File: src/rtl/dpll_loop_ctrl.sv
// dpll_loop_ctrl
//   Digital PLL loop controller: PI loop filter driven by PFD up/down pulses,
//   programmable feedback divider and a lock/holdover state machine.
//
//   state    | meaning
//   ---------+-------------------------------------------------------------
//   ACQUIRE  | loop running, waiting for LOCK_CNT consecutive quiet cycles
//   LOCKED   | lock declared; UNLOCK_CNT consecutive error cycles drop it
//   HOLDOVER | freeze asserted; integrator and control word held
//
// Ports
//   clk     in   single clock, posedge
//   rst     in   asynchronous active-high reset
//   up      in   PFD up pulse
//   down    in   PFD down pulse
//   div_n   in   requested feedback divide ratio (latched at period wrap)
//   freeze  in   holdover request
//   clk_fb  out  divided feedback clock (registered)
//   ctrl    out  signed DCO control word (registered)
//   sat     out  ctrl or integrator clamped in this update
//   locked  out  lock indicator (registered)
//   state   out  FSM state: 0 ACQUIRE, 1 LOCKED, 2 HOLDOVER
module dpll_loop_ctrl #(
  parameter int CTRL_W      = 16,
  parameter int DIV_W       = 8,
  parameter int KP          = 4,
  parameter int KI          = 1,
  parameter int LOCK_CNT    = 32,
  parameter int UNLOCK_CNT  = 4,
  parameter int DIV_DEFAULT = 10
) (
  input  logic                     clk,
  input  logic                     rst,
  input  logic                     up,
  input  logic                     down,
  input  logic [DIV_W-1:0]         div_n,
  input  logic                     freeze,
  output logic                     clk_fb,
  output logic signed [CTRL_W-1:0] ctrl,
  output logic                     sat,
  output logic                     locked,
  output logic [1:0]               state
);

  typedef enum logic [1:0] {
    ACQUIRE  = 2'd0,
    LOCKED   = 2'd1,
    HOLDOVER = 2'd2
  } state_t;

  // Wide enough that integ + gain*e can never wrap before the clamp.
  localparam int WW = CTRL_W + DIV_W + 2;
  localparam logic signed [WW-1:0] MAX_W = {{(WW-CTRL_W+1){1'b0}}, {(CTRL_W-1){1'b1}}};
  localparam logic signed [WW-1:0] MIN_W = {{(WW-CTRL_W+1){1'b1}}, {(CTRL_W-1){1'b0}}};
  localparam logic signed [WW-1:0] KP_W  = WW'(KP);
  localparam logic signed [WW-1:0] KI_W  = WW'(KI);

  localparam logic [DIV_W-1:0] DIV_INIT = (DIV_DEFAULT < 2) ? DIV_W'(2) : DIV_W'(DIV_DEFAULT);

  localparam int QW = (LOCK_CNT   < 1) ? 1 : $clog2(LOCK_CNT + 1);
  localparam int UW = (UNLOCK_CNT < 1) ? 1 : $clog2(UNLOCK_CNT + 1);
  localparam logic [QW-1:0] LOCK_Q   = QW'(LOCK_CNT);
  localparam logic [UW-1:0] UNLOCK_E = UW'(UNLOCK_CNT);

  // Returns {clamped, value}.
  function automatic logic [CTRL_W:0] clamp_w(input logic signed [WW-1:0] v);
    if (v > MAX_W)
      clamp_w = {1'b1, MAX_W[CTRL_W-1:0]};
    else if (v < MIN_W)
      clamp_w = {1'b1, MIN_W[CTRL_W-1:0]};
    else
      clamp_w = {1'b0, v[CTRL_W-1:0]};
  endfunction

  // ---------------- loop filter ----------------
  logic signed [CTRL_W-1:0] integ;
  logic signed [WW-1:0]     e_w, integ_w, isum_w, inxt_w, csum_w;
  logic [CTRL_W:0]          iclamp, cclamp;
  logic                     quiet;

  assign quiet = (up == down);

  always_comb begin
    e_w = '0;
    if (up && !down)
      e_w = {{(WW-1){1'b0}}, 1'b1};
    else if (down && !up)
      e_w = '1;
    integ_w = {{(WW-CTRL_W){integ[CTRL_W-1]}}, integ};
    isum_w  = integ_w + KI_W * e_w;
    iclamp  = clamp_w(isum_w);
    inxt_w  = {{(WW-CTRL_W){iclamp[CTRL_W-1]}}, iclamp[CTRL_W-1:0]};
    csum_w  = inxt_w + KP_W * e_w;
    cclamp  = clamp_w(csum_w);
  end

  always_ff @(posedge clk or posedge rst) begin
    if (rst) begin
      integ <= '0;
      ctrl  <= '0;
      sat   <= 1'b0;
    end else if (freeze) begin
      ctrl  <= integ;
      sat   <= 1'b0;
    end else begin
      integ <= iclamp[CTRL_W-1:0];
      ctrl  <= cclamp[CTRL_W-1:0];
      sat   <= iclamp[CTRL_W] | cclamp[CTRL_W];
    end
  end

  // ---------------- feedback divider ----------------
  // A new ratio is only taken at the wrap so every period is whole.
  logic [DIV_W-1:0] n_q, cnt_q;

  always_ff @(posedge clk or posedge rst) begin
    if (rst) begin
      n_q    <= DIV_INIT;
      cnt_q  <= '0;
      clk_fb <= 1'b0;
    end else begin
      clk_fb <= (cnt_q < (n_q >> 1));
      if (cnt_q == n_q - DIV_W'(1)) begin
        cnt_q <= '0;
        n_q   <= (div_n < DIV_W'(2)) ? DIV_W'(2) : div_n;
      end else begin
        cnt_q <= cnt_q + DIV_W'(1);
      end
    end
  end

  // ---------------- lock FSM ----------------
  state_t        state_q, state_nxt;
  logic [QW-1:0] q_cnt, q_nxt;
  logic [UW-1:0] e_cnt, e_nxt;

  always_ff @(posedge clk or posedge rst) begin
    if (rst) begin
      state_q <= ACQUIRE;
      q_cnt   <= '0;
      e_cnt   <= '0;
      locked  <= 1'b0;
    end else begin
      state_q <= state_nxt;
      q_cnt   <= q_nxt;
      e_cnt   <= e_nxt;
      locked  <= (state_nxt == LOCKED);
    end
  end

  always_comb begin
    state_nxt = state_q;
    q_nxt     = q_cnt;
    e_nxt     = e_cnt;
    if (quiet) begin
      q_nxt = (q_cnt == LOCK_Q) ? q_cnt : q_cnt + QW'(1);
      e_nxt = '0;
    end else begin
      q_nxt = '0;
      e_nxt = (e_cnt == UNLOCK_E) ? e_cnt : e_cnt + UW'(1);
    end
    case (state_q)
      ACQUIRE:  if (q_nxt == LOCK_Q)   state_nxt = LOCKED;
      LOCKED:   if (e_nxt == UNLOCK_E) state_nxt = ACQUIRE;
      HOLDOVER: if (!freeze) begin
                  // Relock must be earned from scratch after holdover.
                  state_nxt = ACQUIRE;
                  q_nxt     = '0;
                  e_nxt     = '0;
                end
      default:  state_nxt = ACQUIRE;
    endcase
    if (freeze)
      state_nxt = HOLDOVER;
  end

  assign state = state_q;

endmodule

File: config.mk
export PLATFORM = asap7
export DESIGN_NAME = dpll_loop_ctrl
export DESIGN_NICKNAME = d
export VERILOG_FILES = /design/src/rtl/dpll_loop_ctrl.sv
export SDC_FILE = /design/constraint.sdc
export NUM_CORES = 1
export LEC_CHECK = 0
export BUFFER_PORTS_ARGS = -buffer_cell BUFx3_ASAP7_75t_R
export CELL_PAD_IN_SITES_DETAIL_PLACEMENT = 0
export CELL_PAD_IN_SITES_GLOBAL_PLACEMENT = 1
export CORE_ASPECT_RATIO = 1.1
export CORE_MARGIN = 1
export CORE_UTILIZATION = 50
export CORNER = TC
export CTS_BUF_LIST = BUFx16f_ASAP7_75t_R
export DETAILED_ROUTE_END_ITERATION = 10
export MAX_ROUTING_LAYER = M5
export PLACE_DENSITY = 0.9
export SLEW_MARGIN = 10
export SYNTH_ARGS = -nofsm -noshare
export SYNTH_HDL_FRONTEND = slang
export SYNTH_SLANG_ARGS = --single-unit
File: constraint.sdc
# times in ps, capacitances in fF
create_clock -name clk -period 745 [get_ports clk]
set_input_delay 74.5 -clock clk [delete_from_list [all_inputs] [get_ports clk]]
set_output_delay 74.5 -clock clk [all_outputs]
set_load 3 [all_outputs]
File: asap7_excerpts/config.mk
# Some lines of asap7/config.mk
# The design's config.mk overrides what is set with ?=.
export DONT_USE_CELLS          = *x1p*_ASAP7* *xp*_ASAP7*
export DONT_USE_CELLS          += SDF* ICG*
export IO_PLACER_H             ?= M4
export IO_PLACER_V             ?= M5
export PLACE_DENSITY ?= 0.60
export MIN_ROUTING_LAYER       ?= M2
export MIN_CLK_ROUTING_LAYER   ?= M4
export MAX_ROUTING_LAYER       ?= M7
File: asap7_excerpts/tech.lef
# Some lines of asap7/lef/asap7_tech_1x_201209.lef
LAYER M1
  TYPE ROUTING ;
  DIRECTION VERTICAL ;
  PITCH 0.036 ;
  WIDTH 0.018 ;
END M1
LAYER M2
  TYPE ROUTING ;
  DIRECTION HORIZONTAL ;
  WIDTH 0.018 ;
  PITCH 0.045 0.036 ;
END M2
LAYER M3
  TYPE ROUTING ;
  DIRECTION VERTICAL ;
  PITCH 0.036 ;
  WIDTH 0.018 ;
END M3
LAYER M4
  TYPE ROUTING ;
  DIRECTION HORIZONTAL ;
  PITCH 0.048 ;
  WIDTH 0.024 ;
END M4
LAYER M5
  TYPE ROUTING ;
  DIRECTION VERTICAL ;
  PITCH 0.048 ;
  WIDTH 0.024 ;
END M5
LAYER M6
  TYPE ROUTING ;
  DIRECTION HORIZONTAL ;
  PITCH 0.064 ;
  WIDTH 0.032 ;
END M6
LAYER M7
  TYPE ROUTING ;
  DIRECTION VERTICAL ;
  PITCH 0.064 ;
  WIDTH 0.032 ;
  TYPE ROUTING ;
  DIRECTION VERTICAL ;
END M7
# Some lines of asap7/lef/asap7sc7p5t_28_R_1x_220121a.lef
SITE asap7sc7p5t
  CLASS CORE ;
  SIZE 0.054 BY 0.270 ;
END asap7sc7p5t
File: asap7_excerpts/setRC.tcl
# Some lines of asap7/setRC.tcl
# kohm/um and fF/um, for estimates until the routed wires are extracted.
set_layer_rc -layer M2 -resistance 4.62311E-02 -capacitance 1.84542E-01
set_layer_rc -layer M3 -resistance 3.63251E-02 -capacitance 1.53955E-01
set_layer_rc -layer M4 -resistance 2.03083E-02 -capacitance 1.89434E-01
set_layer_rc -layer M5 -resistance 1.93005E-02 -capacitance 1.71593E-01
set_layer_rc -layer M6 -resistance 1.18619E-02 -capacitance 1.76146E-01
set_layer_rc -layer M7 -resistance 1.25311E-02 -capacitance 1.47030E-01
set_wire_rc -signal -resistance 3.23151E-02 -capacitance 1.73323E-01
set_wire_rc -clock -resistance 5.13971E-02 -capacitance 1.44549E-01
File: asap7_excerpts/cells.lib
/* An excerpt, not the whole library; the values are those that the flow read. It holds, for a
   selection of cell families, the type with the most total area after synthesis (run 1). It also
   covers part of the worst setup path after layout (run 1). Some of that path's arcs have their
   delay table, with only the index points near the path's slews and loads. Where several tables fit
   an arc's edges, the slowest sets its delay; tables that set no delay on this path are left out.
   All files have the units and conditions of the first. Other cells, attributes and tables are
   omitted. */
/* asap7/lib/NLDM/asap7sc7p5t_AO_RVT_TT_nldm_211120.lib.gz */
library (asap7sc7p5t_AO_RVT_TT_nldm_211120) {
  delay_model : table_lookup;
  capacitive_load_unit (1,ff);
  leakage_power_unit : "1pW";
  time_unit : "1ps";
  voltage_unit : "1V";
  nom_temperature : 25;
  nom_voltage : 0.7;
  operating_conditions (PVT_0P7V_25C) {
    process : 1;
    temperature : 25;
    voltage : 0.7;
  }
  lu_table_template (delay_template_7x7_x1) {
    variable_1 : input_net_transition;
    variable_2 : total_output_net_capacitance;
  }
  cell (AO21x2_ASAP7_75t_R) {
    area : 0.10206;
    pin (Y) {
      direction : output;
      function : "(A1 * A2) + (B)";
      max_capacitance : 92.16;
      timing () {
        related_pin : "A2";
        timing_sense : positive_unate;
        timing_type : combinational;
        cell_rise (delay_template_7x7_x1) {
          index_1 ("20, 40");
          index_2 ("1.44, 2.88, 5.76");
          values ( \
            "24.8748, 28.5894, 34.9262", \
            "30.2295, 33.9394, 40.3208" \
          );
        }
      }
    }
    pin (A1) {
      direction : input;
      capacitance : 0.556339;
    }
    pin (A2) {
      direction : input;
      capacitance : 0.5718;
    }
    pin (B) {
      direction : input;
      capacitance : 0.572446;
    }
  }
}
/* asap7/lib/NLDM/asap7sc7p5t_INVBUF_RVT_TT_nldm_220122.lib.gz */
library (asap7sc7p5t_INVBUF_RVT_TT_nldm_211120) {
  lu_table_template (delay_template_7x7_x1) {
    variable_1 : input_net_transition;
    variable_2 : total_output_net_capacitance;
  }
  cell (BUFx6f_ASAP7_75t_R) {
    area : 0.1458;
    pin (Y) {
      direction : output;
      function : "A";
      max_capacitance : 184.32;
      timing () {
        related_pin : "A";
        timing_sense : positive_unate;
        timing_type : combinational;
        cell_rise (delay_template_7x7_x1) {
          index_1 ("20, 40, 80");
          index_2 ("11.52, 23.04");
          values ( \
            "26.3731, 34.3126", \
            "31.4782, 39.4574", \
            "38.4662, 46.4557" \
          );
        }
      }
    }
    pin (A) {
      direction : input;
      capacitance : 1.20287;
    }
  }
  cell (INVx1_ASAP7_75t_R) {
    area : 0.04374;
    pin (Y) {
      direction : output;
      function : "!A";
      max_capacitance : 46.08;
      timing () {
        related_pin : "A";
        timing_sense : negative_unate;
        timing_type : combinational;
        cell_fall (delay_template_7x7_x1) {
          index_1 ("10, 20, 40");
          index_2 ("0.72, 1.44, 2.88, 5.76");
          values ( \
            "7.71302, 10.1596, 14.8368, 24.1492", \
            "10.1061, 13.3743, 18.4017, 27.697", \
            "13.269, 17.8226, 24.5832, 35.049" \
          );
        }
      }
    }
    pin (A) {
      direction : input;
      capacitance : 0.619928;
    }
  }
}
/* asap7/lib/NLDM/asap7sc7p5t_SEQ_RVT_TT_nldm_220123.lib */
library (asap7sc7p5t_SEQ_RVT_TT_nldm_220123) {
  cell (DFFASRHQNx1_ASAP7_75t_R) {
    area : 0.37908;
    leakage_power () {
      value : 288.555;
    }
    pin (QN) {
      direction : output;
      function : "IQN";
      max_capacitance : 46.08;
    }
    pin (CLK) {
      direction : input;
      capacitance : 0.462899;
    }
    pin (D) {
      direction : input;
      capacitance : 0.561679;
    }
    pin (RESETN) {
      direction : input;
      capacitance : 0.73979;
    }
    pin (SETN) {
      direction : input;
      capacitance : 1.07945;
    }
    ff (IQN,IQNN) {
      clear : "!SETN";
      clocked_on : "CLK";
      next_state : "!D";
      preset : "!RESETN";
    }
  }
}
/* asap7/lib/NLDM/asap7sc7p5t_SIMPLE_RVT_TT_nldm_211120.lib.gz */
library (asap7sc7p5t_SIMPLE_RVT_TT_nldm_211120) {
  lu_table_template (delay_template_7x7_x1) {
    variable_1 : input_net_transition;
    variable_2 : total_output_net_capacitance;
  }
  cell (AND2x2_ASAP7_75t_R) {
    area : 0.08748;
    leakage_power () {
      value : 149.786;
    }
    pin (Y) {
      direction : output;
      function : "(A * B)";
      max_capacitance : 92.16;
    }
    pin (A) {
      direction : input;
      capacitance : 0.483326;
    }
    pin (B) {
      direction : input;
      capacitance : 0.526322;
    }
  }
  cell (AND2x4_ASAP7_75t_R) {
    area : 0.1458;
    pin (Y) {
      direction : output;
      function : "(A * B)";
      max_capacitance : 184.32;
      timing () {
        related_pin : "B";
        timing_sense : positive_unate;
        timing_type : combinational;
        cell_rise (delay_template_7x7_x1) {
          index_1 ("20, 40");
          index_2 ("5.76, 11.52");
          values ( \
            "26.9482, 33.2286", \
            "31.9331, 38.3142" \
          );
        }
      }
    }
    pin (A) {
      direction : input;
      capacitance : 1.02282;
    }
    pin (B) {
      direction : input;
      capacitance : 0.986417;
    }
  }
  cell (FAx1_ASAP7_75t_R) {
    area : 0.20412;
    pin (CON) {
      direction : output;
      function : "(!A * !B) + (!A * !CI) + (!B * !CI)";
      max_capacitance : 46.08;
    }
    pin (SN) {
      direction : output;
      function : "(A * B * !CI) + (A * !B * CI) + (!A * B * CI) + (!A * !B * !CI)";
      max_capacitance : 46.08;
      timing () {
        related_pin : "CON";
        timing_sense : negative_unate;
        timing_type : combinational_fall;
        when : "(A * B * !CI)";
        cell_fall (delay_template_7x7_x1) {
          index_1 ("40, 80");
          index_2 ("1.44, 2.88");
          values ( \
            "23.1746, 31.0126", \
            "30.5483, 41.0534" \
          );
        }
      }
    }
    pin (A) {
      direction : input;
      capacitance : 1.82696;
    }
    pin (B) {
      direction : input;
      capacitance : 1.99671;
    }
    pin (CI) {
      direction : input;
      capacitance : 1.49446;
    }
  }
  cell (NAND2x1_ASAP7_75t_R) {
    area : 0.08748;
    leakage_power () {
      value : 91.2355;
    }
    pin (Y) {
      direction : output;
      function : "(!A) + (!B)";
      max_capacitance : 46.08;
    }
    pin (A) {
      direction : input;
      capacitance : 0.990183;
    }
    pin (B) {
      direction : input;
      capacitance : 0.990331;
    }
  }
  cell (OR3x1_ASAP7_75t_R) {
    area : 0.08748;
    pin (Y) {
      direction : output;
      function : "(A) + (B) + (C)";
      max_capacitance : 46.08;
      timing () {
        related_pin : "C";
        timing_sense : positive_unate;
        timing_type : combinational;
        cell_fall (delay_template_7x7_x1) {
          index_1 ("5, 10");
          index_2 ("0.72, 1.44");
          values ( \
            "27.9606, 31.5357", \
            "29.074, 32.6708" \
          );
        }
      }
    }
    pin (A) {
      direction : input;
      capacitance : 0.591509;
    }
    pin (B) {
      direction : input;
      capacitance : 0.553062;
    }
    pin (C) {
      direction : input;
      capacitance : 0.553348;
    }
  }
  cell (XNOR2x2_ASAP7_75t_R) {
    area : 0.16038;
    leakage_power () {
      value : 236.537;
    }
    pin (Y) {
      direction : output;
      function : "(A * B) + (!A * !B)";
      max_capacitance : 92.16;
    }
    pin (A) {
      direction : input;
      capacitance : 0.972655;
    }
    pin (B) {
      direction : input;
      capacitance : 0.940348;
    }
  }
}
**The excerpt's cells in the synthesized netlist (run 1)**

Cells by type:

| library cell | count | total area (um^2) |
|---|---|---|
| DFFASRHQNx1 | 61 | 23.124 |
| XNOR2x2 | 40 | 6.415 |
| AND2x2 | 39 | 3.412 |
| NAND2x1 | 37 | 3.237 |
| INVx1 | 62 | 2.712 |
| BUFx6f | 13 | 1.895 |
| OR3x1 | 21 | 1.837 |
| FAx1 | 3 | 0.612 |
| AND2x4 | 1 | 0.146 |
| AO21x2 | 1 | 0.102 |
| types not in the excerpt (45) | 318 | 37.062 |
| all cells | 596 | 80.554 |

**Worst setup path after layout (run 1), arc by arc**

With extracted wires. A load is pins plus wire; the timer also models wire resistance, so a delay can differ from the table's value at that load.

- Kind: register to register
- Clock arrival at the launching flip-flop: 48.8 ps

Arcs:

| library cell | pins | edges | input wire delay (ps) | slew at the input (ps) | fanout | load capacitance (fF) | arc delay (ps) | arrival at the output (ps) |
|---|---|---|---|---|---|---|---|---|
| DFFASRHQNx1 | CLK to QN | rise to rise | 0.0 | 11.1 | 7 | 6.17 | 82.3 | 131.0 |
| NAND2x1 | B to Y | rise to fall | 1.6 | 68.8 | 3 | 2.03 | 23.3 | 156.0 |
| OR4x1 | C to Y | fall to fall | 0.2 | 29.0 | 3 | 2.70 | 50.5 | 206.6 |
| AO222x2 | A1 to Y | fall to fall | 0.2 | 28.9 | 1 | 0.81 | 45.5 | 252.3 |
| AO21x1 | B to Y | fall to fall | 0.1 | 13.2 | 2 | 1.71 | 26.9 | 279.3 |
| NAND2x1 | A to Y | fall to rise | 0.1 | 16.6 | 2 | 1.47 | 17.6 | 297.0 |
| INVx1 | A to Y | rise to fall | 0.1 | 20.6 | 1 | 1.82 | 14.8 | 311.9 |
| FAx1 | CI to CON | fall to rise | 0.2 | 17.3 | 4 | 2.85 | 39.3 | 351.3 |
| FAx1 | CON to SN | rise to fall | 0.0 | 69.7 | 3 | 2.20 | 33.8 | 385.1 |
| NAND2x1 | A to Y | fall to rise | 0.2 | 69.2 | 8 | 6.76 | 58.2 | 443.5 |
| BUFx6f | A to Y | rise to rise | 0.4 | 75.8 | 12 | 11.52 | 36.9 | 480.8 |
| AND3x1 | A to Y | rise to rise | 2.0 | 24.5 | 2 | 1.28 | 30.0 | 512.8 |
| INVx1 | A to Y | rise to fall | 0.1 | 19.4 | 1 | 0.63 | 9.5 | 522.4 |
| OR3x1 | C to Y | fall to fall | 0.0 | 9.5 | 1 | 0.56 | 28.2 | 550.6 |
| AO32x1 | A2 to Y | fall to fall | 0.0 | 10.6 | 2 | 1.82 | 34.2 | 584.9 |
| AOI221x1 | B2 to Y | fall to rise | 0.2 | 20.3 | 1 | 0.55 | 16.5 | 601.6 |
| AO32x2 | B2 to Y | rise to rise | 0.1 | 18.6 | 3 | 3.86 | 37.9 | 639.5 |
| AO21x2 | A2 to Y | rise to rise | 0.3 | 26.5 | 4 | 4.08 | 32.9 | 672.7 |
| AND2x4 | B to Y | rise to rise | 0.2 | 24.0 | 13 | 9.64 | 31.6 | 704.5 |
| AO221x2 | B1 to Y | rise to rise | 0.5 | 29.4 | 1 | 0.80 | 33.8 | 738.8 |

- Data arrival time: 738.9 ps
- Data required time: 771.6 ps
- Path slack: 32.8 ps

==> results_dict.tcl, run 1 <==
set metrics [dict create \
    hold_path_depth 3 \
    hp-class "input pin to flop" \
    grt_max_degree 62 \
    timing.fmax_ghz 1.40 \
    numCtsBuffers 9 \
    drive_gt1_share_pct 36.4 \
    synth_area_leader_cell "DFFASRHQNx1" \
    gp_congestion 0.648 \
    num_vias 5854 \
    dp.cells 761 \
    pwr_density_cell_nw_per_um2 8350 \
    cts_hold_buf 0 \
    die-height_um 15.3 \
    top_usage_layer "M2" \
    path_cells "NAND2x1 -> OR4x1 -> AO222x2 -> AO21x1 -> NAND2x1 -> INVx1 -> FAx1 -> NAND2x1 -> BUFx6f -> AND3x1 -> INVx1 -> OR3x1 -> AO32x1 -> AOI221x1 -> AO32x2 -> AO21x2 -> AND2x4 -> AO221x2" \
    grt_pass1_vias 5337 \
    r2r_cells 18 \
    vias_per_cell 7.53 \
    synth_cells 596 \
    coreArea_um2 159 \
    finClkSkew_ps 4.42 \
    drv_cap 0 \
    grtUsagem4_pct 2.14 \
    areaGrowthSynthToFinish_pct 11.1 \
    clock_tree.buffer_depth 2 \
    cpMostUsedCell "NAND2x1" \
    wirelength_um 1640 \
    clk_pin_slew_ps 11 \
    antenna_cells 0 \
    synthArstFlopShare_pct 100 \
    ios 34 \
    slew_headroom_pct 28.2 \
    root_buffer "BUFx16f" \
    portBuffers 33 \
    cts_sinks 61 \
    holdPathEnd "n_q[0]" \
    regArea_um2 23.1 \
    row_count 49 \
    nFillCells 854 \
    worstMarginPinSlew_ps 230 \
    status "finished, final reports clean" \
    slew_violations 0 \
    min_period_ps 712 \
    die_width_um 14.1 \
    ys_seq_area_share_pct 28.7 \
    hold_viol 0 \
    layout_common_cells "61 x INVx1, 61 x DFFASRHQNx1, 61 x TIEHIx1" \
    use_m3_pct 19.9 \
    multi_input_area_um2 50.1 \
    setup_viol 0 \
    start_util_pct 50.6 \
    synth_ff_type "DFFASRHQNx1" \
    leakage_nw 63.6 \
    rsz0062_at_grt "no" \
    post_drt_wl_per_cell_um 2.11 \
    track_usage_pct 12.4 \
    wl_m4_um 135 \
    netlist.area_leader.share_pct 28.7 \
    r2r_end "ctrl[9]" \
    fin_crit_sh_pct 95.6 \
    ir_worst_vdd_mv 2.31 \
    ys_ff_latch 61 \
    syn_avg_cell_area_um2 0.135 \
    fin_setup_tns_ps 0 \
    crit_arrival_ps 739 \
    cp_max_fo 13 \
    path_class "flop to flop" \
    ant_nets 0 \
    grtUsagem2_pct 21.9 \
    end_kind "flop" \
    insertion_delay_ps 49 \
    rr_startpoint "integ[12]" \
    grt.overflow.total 0 \
    critPathLaunch "integ[12]" \
    cpMaxStageDelayCell "DFFASRHQNx1" \
    cts_setup_buffers 0 \
    drtPass1Iterations 4 \
    wl_m2_um 609 \
    required_ps 772 \
    synthDistinctLibCells 55 \
    hp-start "div_n[0]" \
    ys_warn_count 1 \
    dp_hpwl_um 1250 \
    finalNetCount 690 \
    drc 0 \
    cts-resized-gates 0 \
    start_kind "flop" \
    htreeDepth 3 \
    synth_area_um2 80.6 \
    drtIter0Drc 241 \
    grt_pass1_wl_um 2620 \
    die_area_um2 216 \
    wl_m3_um 855 \
    cpPeakStageDelay_ps 82 \
    tritoncts "built" \
    synth.area.top_cells "DFFASRHQNx1 29%, XNOR2x2 8.0%, AND2x2 4.2%" \
    fin_cells 777 \
    r2r_setup_slack_ps 33 \
]
[Yosys cell counts (4+ instances only)]
library cell / n
AOI211x1: 6
OA211x2: 11
OA21x2: 29
OR4x1: 14
BUFx3: 7
DFFASRHQNx1: 61
AOI21x1: 9
AND4x1: 19
AND2x2: 39
NOR2x1: 8
AND5x1: 6
BUFx2: 14
AO221x2: 9
XNOR2x2: 40
OR5x1: 9
NAND3x1: 6
NAND2x2: 4
XOR2x2: 7
OAI21x1: 13
AO221x1: 8
NAND2x1: 37
AO211x2: 7
OR2x2: 12
AO21x1: 36
OR3x1: 21
AND3x1: 36
NOR3x1: 5
INVx1: 62
MAJx2: 5
BUFx6f: 13
[cell families after synthesis]
kind of cell | after synthesis | share of synthesized area, %
other | 1 | 0.0543
adders and majority gates | 8 | 1.57
and+or+nand+nor | 222 | 27.3
buffers and inverters | 105 | 9.05
AOI/OAI and AO/OA | 150 | 23.5
xor gates and xnor gates | 49 | 9.79
DFF | 61 | 28.7
[how the worst max path moves through the flow]
stage / slack (ps) / end / depth (start not counted)
2_1_floorplan: 44 / ctrl[7] / 20
3_3_place_gp: 28 / ctrl[11] / 19
3_5_place_dp: 14 / ctrl[11] / 19
4_1_cts: 43 / ctrl[6] / 18
5_1_grt: 15 / ctrl[11] / 18
6_report: 33 / ctrl[9] / 18
[area by class of cell]
type	instances	area share, %
multi-input cells	429	56.0
well taps	98	3.19
clock buffers	9	3.23
repair buffers	48	4.89
inverters	64	3.18
flip-flops and latches	61	25.8
tie cells	61	2.98
clock inverters	7	0.684
[worst max-delay path, delay by kind of cell, from the launching register on]
kind,cells,cell delay [ps]
simple gates,7,239
fa+ha+maj,1,73
flops,1,82
compound gates,7,228
buf+inv,3,61
[power by group]
group | switching [mW] | total [mW] | internal, mW
logic | 0.202 | 0.421 | 0.219
registers | 0.0448 | 0.188 | 0.143
clock network | 0.0508 | 0.138 | 0.0872
total | 0.298 | 0.747 | 0.449
[sequential cells by signal, indices dropped and copies added (netlist names)]
name	flops
integ	16
clk_fb	1
cnt_q	8
q_cnt	6
state	1
n_q	8
locked	1
sat	1
ctrl	16
e_cnt	3
[per-stage QoR]
stage | area [µm²] | utilization, % | setup slack (ps) | power [mW] | hold slack (ps)
floorplan | 83.2 | - | 44.2 | 0.558 | 64.1
global placement | 86.0 | 54.0 | 27.6 | 0.603 | 73.2
detailed placement | 86.0 | 54.0 | 13.8 | 0.607 | 74.3
CTS | 89.5 | 56.2 | 42.9 | 0.746 | 59.0
global route | 89.5 | 56.2 | 14.5 | 0.772 | 60.7
finish | 89.5 | 56.2 | 32.8 | 0.747 | 61.1
[layer usage]
layer / share of wire [%] / up-vias
M7: 0 / -
M6: 0 / 0
M5: 2.6 / 0
M4: 8.2 / 42
M3: 52 / 345
M2: 37 / 3273
M1: - / 2194
Power figures use the tool's default switching activity.
==> run 2, diff against run 1 <==
Settings changed: ABC_AREA set to 1, PLACE_DENSITY 0.9 to 0.91.
==> run 2 against run 1 <==
Net effect: via count decreased by 7.9%; critical path depth increased by 4; hold slack got worse by 24 ps; global-route usage decreased by 0.92 points; sequential share of layout area decreased by 0.10 points; critical endpoint is now ctrl[7]; highest routed layer unchanged.
==> results_dict.tcl, run 2 <==
set metrics [dict create \
    seq_power_share_pct 18.1 \
    top_layer_used "M5" \
    drtIter0Drc 111 \
    holdPathEnd "state[1]" \
    drtPass1Iterations 3 \
    required_ps 769 \
    synth_cells 633 \
    ys_warn_count 1 \
    synth_area_leader_cell "DFFASRHQNx1" \
    fin_crit_sh_pct 89.0 \
    grt_pass1_wl_um 2430 \
    largestRegisters "ctrl x16, integ x16" \
    areaGrowthSynthToFinish_pct 13.0 \
    netlist.area_leader.share_pct 29.1 \
    root_buffer "BUFx16f" \
    final_common_cell "INVx1" \
    portBuffers 33 \
    power_frac_comb_pct 66.3 \
    synthArstFlopShare_pct 100 \
    clkPwrFrac_pct 15.6 \
    coreArea_um2 155 \
    layout_common_cells "110 x INVx1, 65 x NAND2x1, 61 x DFFASRHQNx1, 61 x TIEHIx1, 54 x AOI21x1" \
    die-height_um 15.2 \
    cts_sinks 61 \
    synth_common_cells "112 x INVx1, 65 x NAND2x1, 61 x DFFASRHQNx1" \
    wirelength_um 1480 \
    rr_startpoint "integ[12]" \
    start_util_pct 51.2 \
    swShare_pct 47.1 \
    status "finished, final reports clean" \
    hold_viol 0 \
    path_class "input pin to flop" \
    numCtsBuffers 9 \
    crit_arrival_ps 687 \
    drv_cap 0 \
    rsz0062_at_grt "no" \
    vias_per_cell 6.52 \
    pwr_density_cell_nw_per_um2 9360 \
    cts-resized-gates 0 \
    row_count 48 \
    hold_path_depth 1 \
    synth_area_um2 79.5 \
    fin_setup_tns_ps 0 \
    insertion_delay_ps 47 \
    r2r_end "ctrl[7]" \
    syn_avg_cell_area_um2 0.126 \
    ys_seq_area_share_pct 29.1 \
    setup_viol 0 \
    clk_pin_slew_ps 11 \
    synthDistinctLibCells 36 \
    ant_nets 0 \
    antenna_cells 0 \
    post_drt_wl_per_cell_um 1.79 \
    slew_headroom_pct 16.8 \
    nFillCells 811 \
    hp-start "freeze" \
    cts_setup_buffers 0 \
    wl_m4_um 104 \
    timing.fmax_ghz 1.51 \
    drc 0 \
    wl_m2_um 537 \
    drive_gt1_share_pct 24.5 \
    leakage_nw 64.5 \
    start_kind "input pin" \
    synth_ff_type "DFFASRHQNx1" \
    clock_tree.buffer_depth 2 \
    htreeDepth 3 \
    r2r_setup_slack_ps 112 \
    finalNetCount 743 \
    p_int_mw 0.445 \
    die_width_um 14.0 \
    grt_pass1_vias 5162 \
    fin_util_pct 57.8 \
    end_kind "flop" \
    tritoncts "built" \
    ys_ff_latch 61 \
    cp_max_fo 20 \
    slew_violations 0 \
    switching_power_mw 0.396 \
    worstMarginPinSlew_ps 266 \
    ir_worst_vdd_mv 2.65 \
    min_period_ps 663 \
    num_vias 5393 \
    grt.overflow.total 0 \
    dp_hpwl_um 1170 \
    die_area_um2 213 \
    synth.area.top_cells "DFFASRHQNx1 29%, XOR2x2 11%, AOI21x1 7.9%" \
    cts_hold_buf 0 \
    finClkSkew_ps 3.40 \
    yosysMostFrequentCell "INVx1" \
    track_usage_pct 11.5 \
    wl_m3_um 796 \
    grt_max_degree 62 \
    gp_congestion 0.625 \
    r2r_cells 19 \
    hp-class "input pin to flop" \
    ios 34 \
]
run 2: area by class of cell:
cell class / count / area (µm²) / share of cell area, %
Inverter: 115 / 5.13 / 5.71
Tie cell: 61 / 2.67 / 2.97
Clock buffer: 9 / 2.89 / 3.21
Sequential cell: 61 / 23.1 / 25.7
Clock inverter: 6 / 0.394 / 0.438
Tap cell: 96 / 2.80 / 3.12
Timing Repair Buffer: 43 / 3.94 / 4.38
Multi-Input combinational cell: 436 / 48.9 / 54.4
run 2: per-stage QoR:
step / std cells / hold WS [ps] / cell area (µm²) / total power, mW / setup WS, ps
floorplan: 693 / 62.1 / 82.1 / 0.638 / 63.1
global placement: 812 / 63.4 / 86.5 / 0.706 / 47.5
detailed placement: 812 / 64.9 / 86.5 / 0.710 / 35.2
CTS: 827 / 36.3 / 89.8 / 0.843 / 84.4
global route: 827 / 35.3 / 89.8 / 0.873 / 52.2
finish: 827 / 36.8 / 89.8 / 0.841 / 81.6
run 2: metal layers:
layer / up-vias / track usage, %
M2: 3023 / 19.0
M5: 0 / 2.42
M6: 0 / -
M4: 32 / 1.63
M3: 225 / 19.6
M7: - / -
M1: 2113 / -
run 2: power by group through the flow:
stage	logic [mW]	clock network, mW	registers, mW
after global routing	0.583	0.137	0.153
after global placement	0.553	0	0.153
final	0.558	0.131	0.152
after CTS	0.559	0.132	0.152
after detailed placement	0.557	0	0.153
after floorplan	0.493	0	0.145
run 2: critical path: stages:
cell and delay (ps):
BUFx3 23, INVx4 11, NAND2x2 44, BUFx3 40, AO21x1 30, INVx1 16, AOI21x1 22, OAI21x1 15
AOI21x1 20, FAx1 54, AND2x2 26, BUFx3 36, AOI21x1 29, XOR2x2 44, AOI21x1 23, NAND2x1 14
OAI21x1 22, NAND2x1 14, AOI21x1 41, BUFx6f 37, AOI21x1 17, NAND2x2 18
run 2: how the worst max path moves through the flow:
stage / start / end / slack, ps
floorplan: up / ctrl[4] / 63
global placement: up / ctrl[7] / 48
detailed placement: up / ctrl[7] / 35
CTS: up / ctrl[7] / 84
global route: up / ctrl[10] / 52
finish: up / ctrl[7] / 82
run 2: kinds of logic (layout without fill, tap and decap cells):
logic type,count (synthesis),count (layout),share of synthesized area [%]
flops,61,61,29.1
buf+inv,135,173,9.36
fa+ha+maj,4,4,0.936
xor+xnor,62,62,12.6
other cells,1,61,0.0550
simple gates,203,203,25.5
compound gates,167,167,22.5
==> run 3, diff against run 2 <==
Settings changed: GPL_TIMING_DRIVEN set to 0.
==> run 3 against run 2 <==
Net effect: clock skew rose by 0.66 ps; sequential power barely moved; clock power barely moved; critical endpoint is now ctrl[6].
==> results_dict.tcl, run 3 (same netlist as run 2, synthesis figures left out) <==
set metrics [dict create \
    leakage_nw 67.4 \
    status "finished, final reports clean" \
    cts-resized-gates 0 \
    ir_worst_vdd_mv 2.46 \
    hp-class "input pin to async pin" \
    place_area_um2 88.4 \
    wl_m3_um 819 \
    drtPass1Iterations 4 \
    cts_setup_buffers 0 \
    timing.fmax_ghz 1.40 \
    crit_arrival_ps 740 \
    final_common_cell "INVx1" \
    finalNetCount 754 \
    clock_tree.buffer_depth 2 \
    grt_pass1_wl_um 2470 \
    fin_crit_sh_pct 96.1 \
    dp_hpwl_um 1230 \
    coreArea_um2 155 \
    cpMaxStageDelayCell "FAx1" \
    num_vias 5321 \
    nFillCells 773 \
    grt.overflow.total 0 \
    post_drt_wl_per_cell_um 1.79 \
    cpPeakStageDelay_ps 70 \
    antenna_cells 0 \
    min_period_ps 716 \
    grt_pass1_vias 5239 \
    clk_pin_slew_ps 11 \
    vias_per_cell 6.34 \
    root_buffer "BUFx16f" \
    wirelength_um 1500 \
    crit_family "compound AO/OA/AOI/OAI gates" \
    end_kind "flop" \
    drc 0 \
    largestRegisters "ctrl x16, integ x16" \
    die_area_um2 213 \
    finalInstanceArea_um2 91.7 \
    slew_headroom_pct 74.8 \
    row_count 48 \
    path_class "input pin to flop" \
    track_usage_pct 11.7 \
    die-height_um 15.2 \
    cp_max_fo 10 \
    wl_m4_um 91 \
    start_kind "input pin" \
    portBuffers 32 \
    required_ps 770 \
    drtIter0Drc 133 \
    die_width_um 14.0 \
    path_cells "BUFx6f -> INVx4 -> NAND2x2 -> BUFx12f -> BUFx4f -> AO21x1 -> OAI21x1 -> INVx1 -> OAI21x1 -> AOI21x1 -> FAx1 -> AND2x2 -> INVx1 -> BUFx2 -> NAND2x1 -> OAI21x1 -> NAND2x1 -> AOI21x1 -> OAI21x1 -> AOI21x1 -> AOI21x1 -> BUFx12f -> NAND2x2 -> NAND2x2" \
    crit_buf_inv 8 \
    tritoncts "built" \
    wl_m2_um 561 \
    drive_gt1_share_pct 25.4 \
    start_util_pct 51.2 \
    ios 34 \
    gp_congestion 0.628 \
    ant_nets 0 \
    setup_viol 0 \
    insertion_delay_ps 48 \
    rsz0062_at_grt "no" \
    numCtsBuffers 9 \
    finClkSkew_ps 4.06 \
    areaGrowthSynthToFinish_pct 15.3 \
    fin_setup_tns_ps 0 \
    cts_hold_buf 0 \
    hold_viol 0 \
    grt_max_degree 29 \
    htreeDepth 3 \
    slew_violations 0 \
    cts_sinks 61 \
    layout_common_cells "112 x INVx1, 65 x NAND2x1, 61 x DFFASRHQNx1, 61 x TIEHIx1, 54 x AOI21x1" \
    drv_cap 0 \
    worstMarginPinSlew_ps 80.7 \
    pwr_density_cell_nw_per_um2 9170 \
]
## run 3: changes by cell type in the layout (fill, tap and decap cells not counted), sizes merged
cell,delta
BUF,+11
INV,+1
## run 3: where the power goes
group	total [mW]	internal, mW	switching [mW]
clock network	0.131	0.0850	0.0461
registers	0.149	0.122	0.0265
logic	0.561	0.238	0.323
## run 3: stage by stage
| step | power, mW | setup WS, ps | hold WS (ps) | utilization, % | instances |
|---|---|---|---|---|---|
| floorplan | 0.638 | 63.1 | 62.1 | - | 693 |
| global placement | 0.704 | -0.0637 | 63.0 | 56.4 | 821 |
| detailed placement | 0.711 | -8.07 | 65.4 | 56.9 | 823 |
| CTS | 0.843 | 38.4 | 34.0 | 59.0 | 839 |
| global route | 0.872 | 4.50 | 34.7 | 59.0 | 839 |
| finish | 0.841 | 29.4 | 34.2 | 59.0 | 839 |
## run 3: layer usage
layer	vias up	GRT usage (%)	part of all wire [%]
M7	-	-	0
M6	0	-	0
M5	0	2.11	1.9
M4	25	1.72	6.1
M3	187	20.4	55
M2	2976	19.2	37
M1	2133	-	-
## run 3: area by class of cell
class	instances	area, µm²	share of cell area, %
buffer	20	2.33	2.54
tie	61	2.67	2.91
sequential	61	23.1	25.2
timing repair buffer	34	3.44	3.75
multi-input combinational	436	48.9	53.3
inverter	115	5.12	5.58
clock inverter	7	0.423	0.461
tap	96	2.80	3.05
clock buffer	9	2.89	3.15
## run 3: final timing paths
kind | slack [ps] | endpoint | start | cells past startpoint
min in group clk | 37 | state[1] | freeze | 1
setup / recovery | 29 | ctrl[6] | up | 24
max in group asynchronous | 608 | n_q[1] | rst | 4
hold reg to reg | 64 | locked | state[1] | 1
hold / removal | 34 | n_q[4] | rst | 2
setup reg to reg | 41 | ctrl[6] | integ[12] | 20
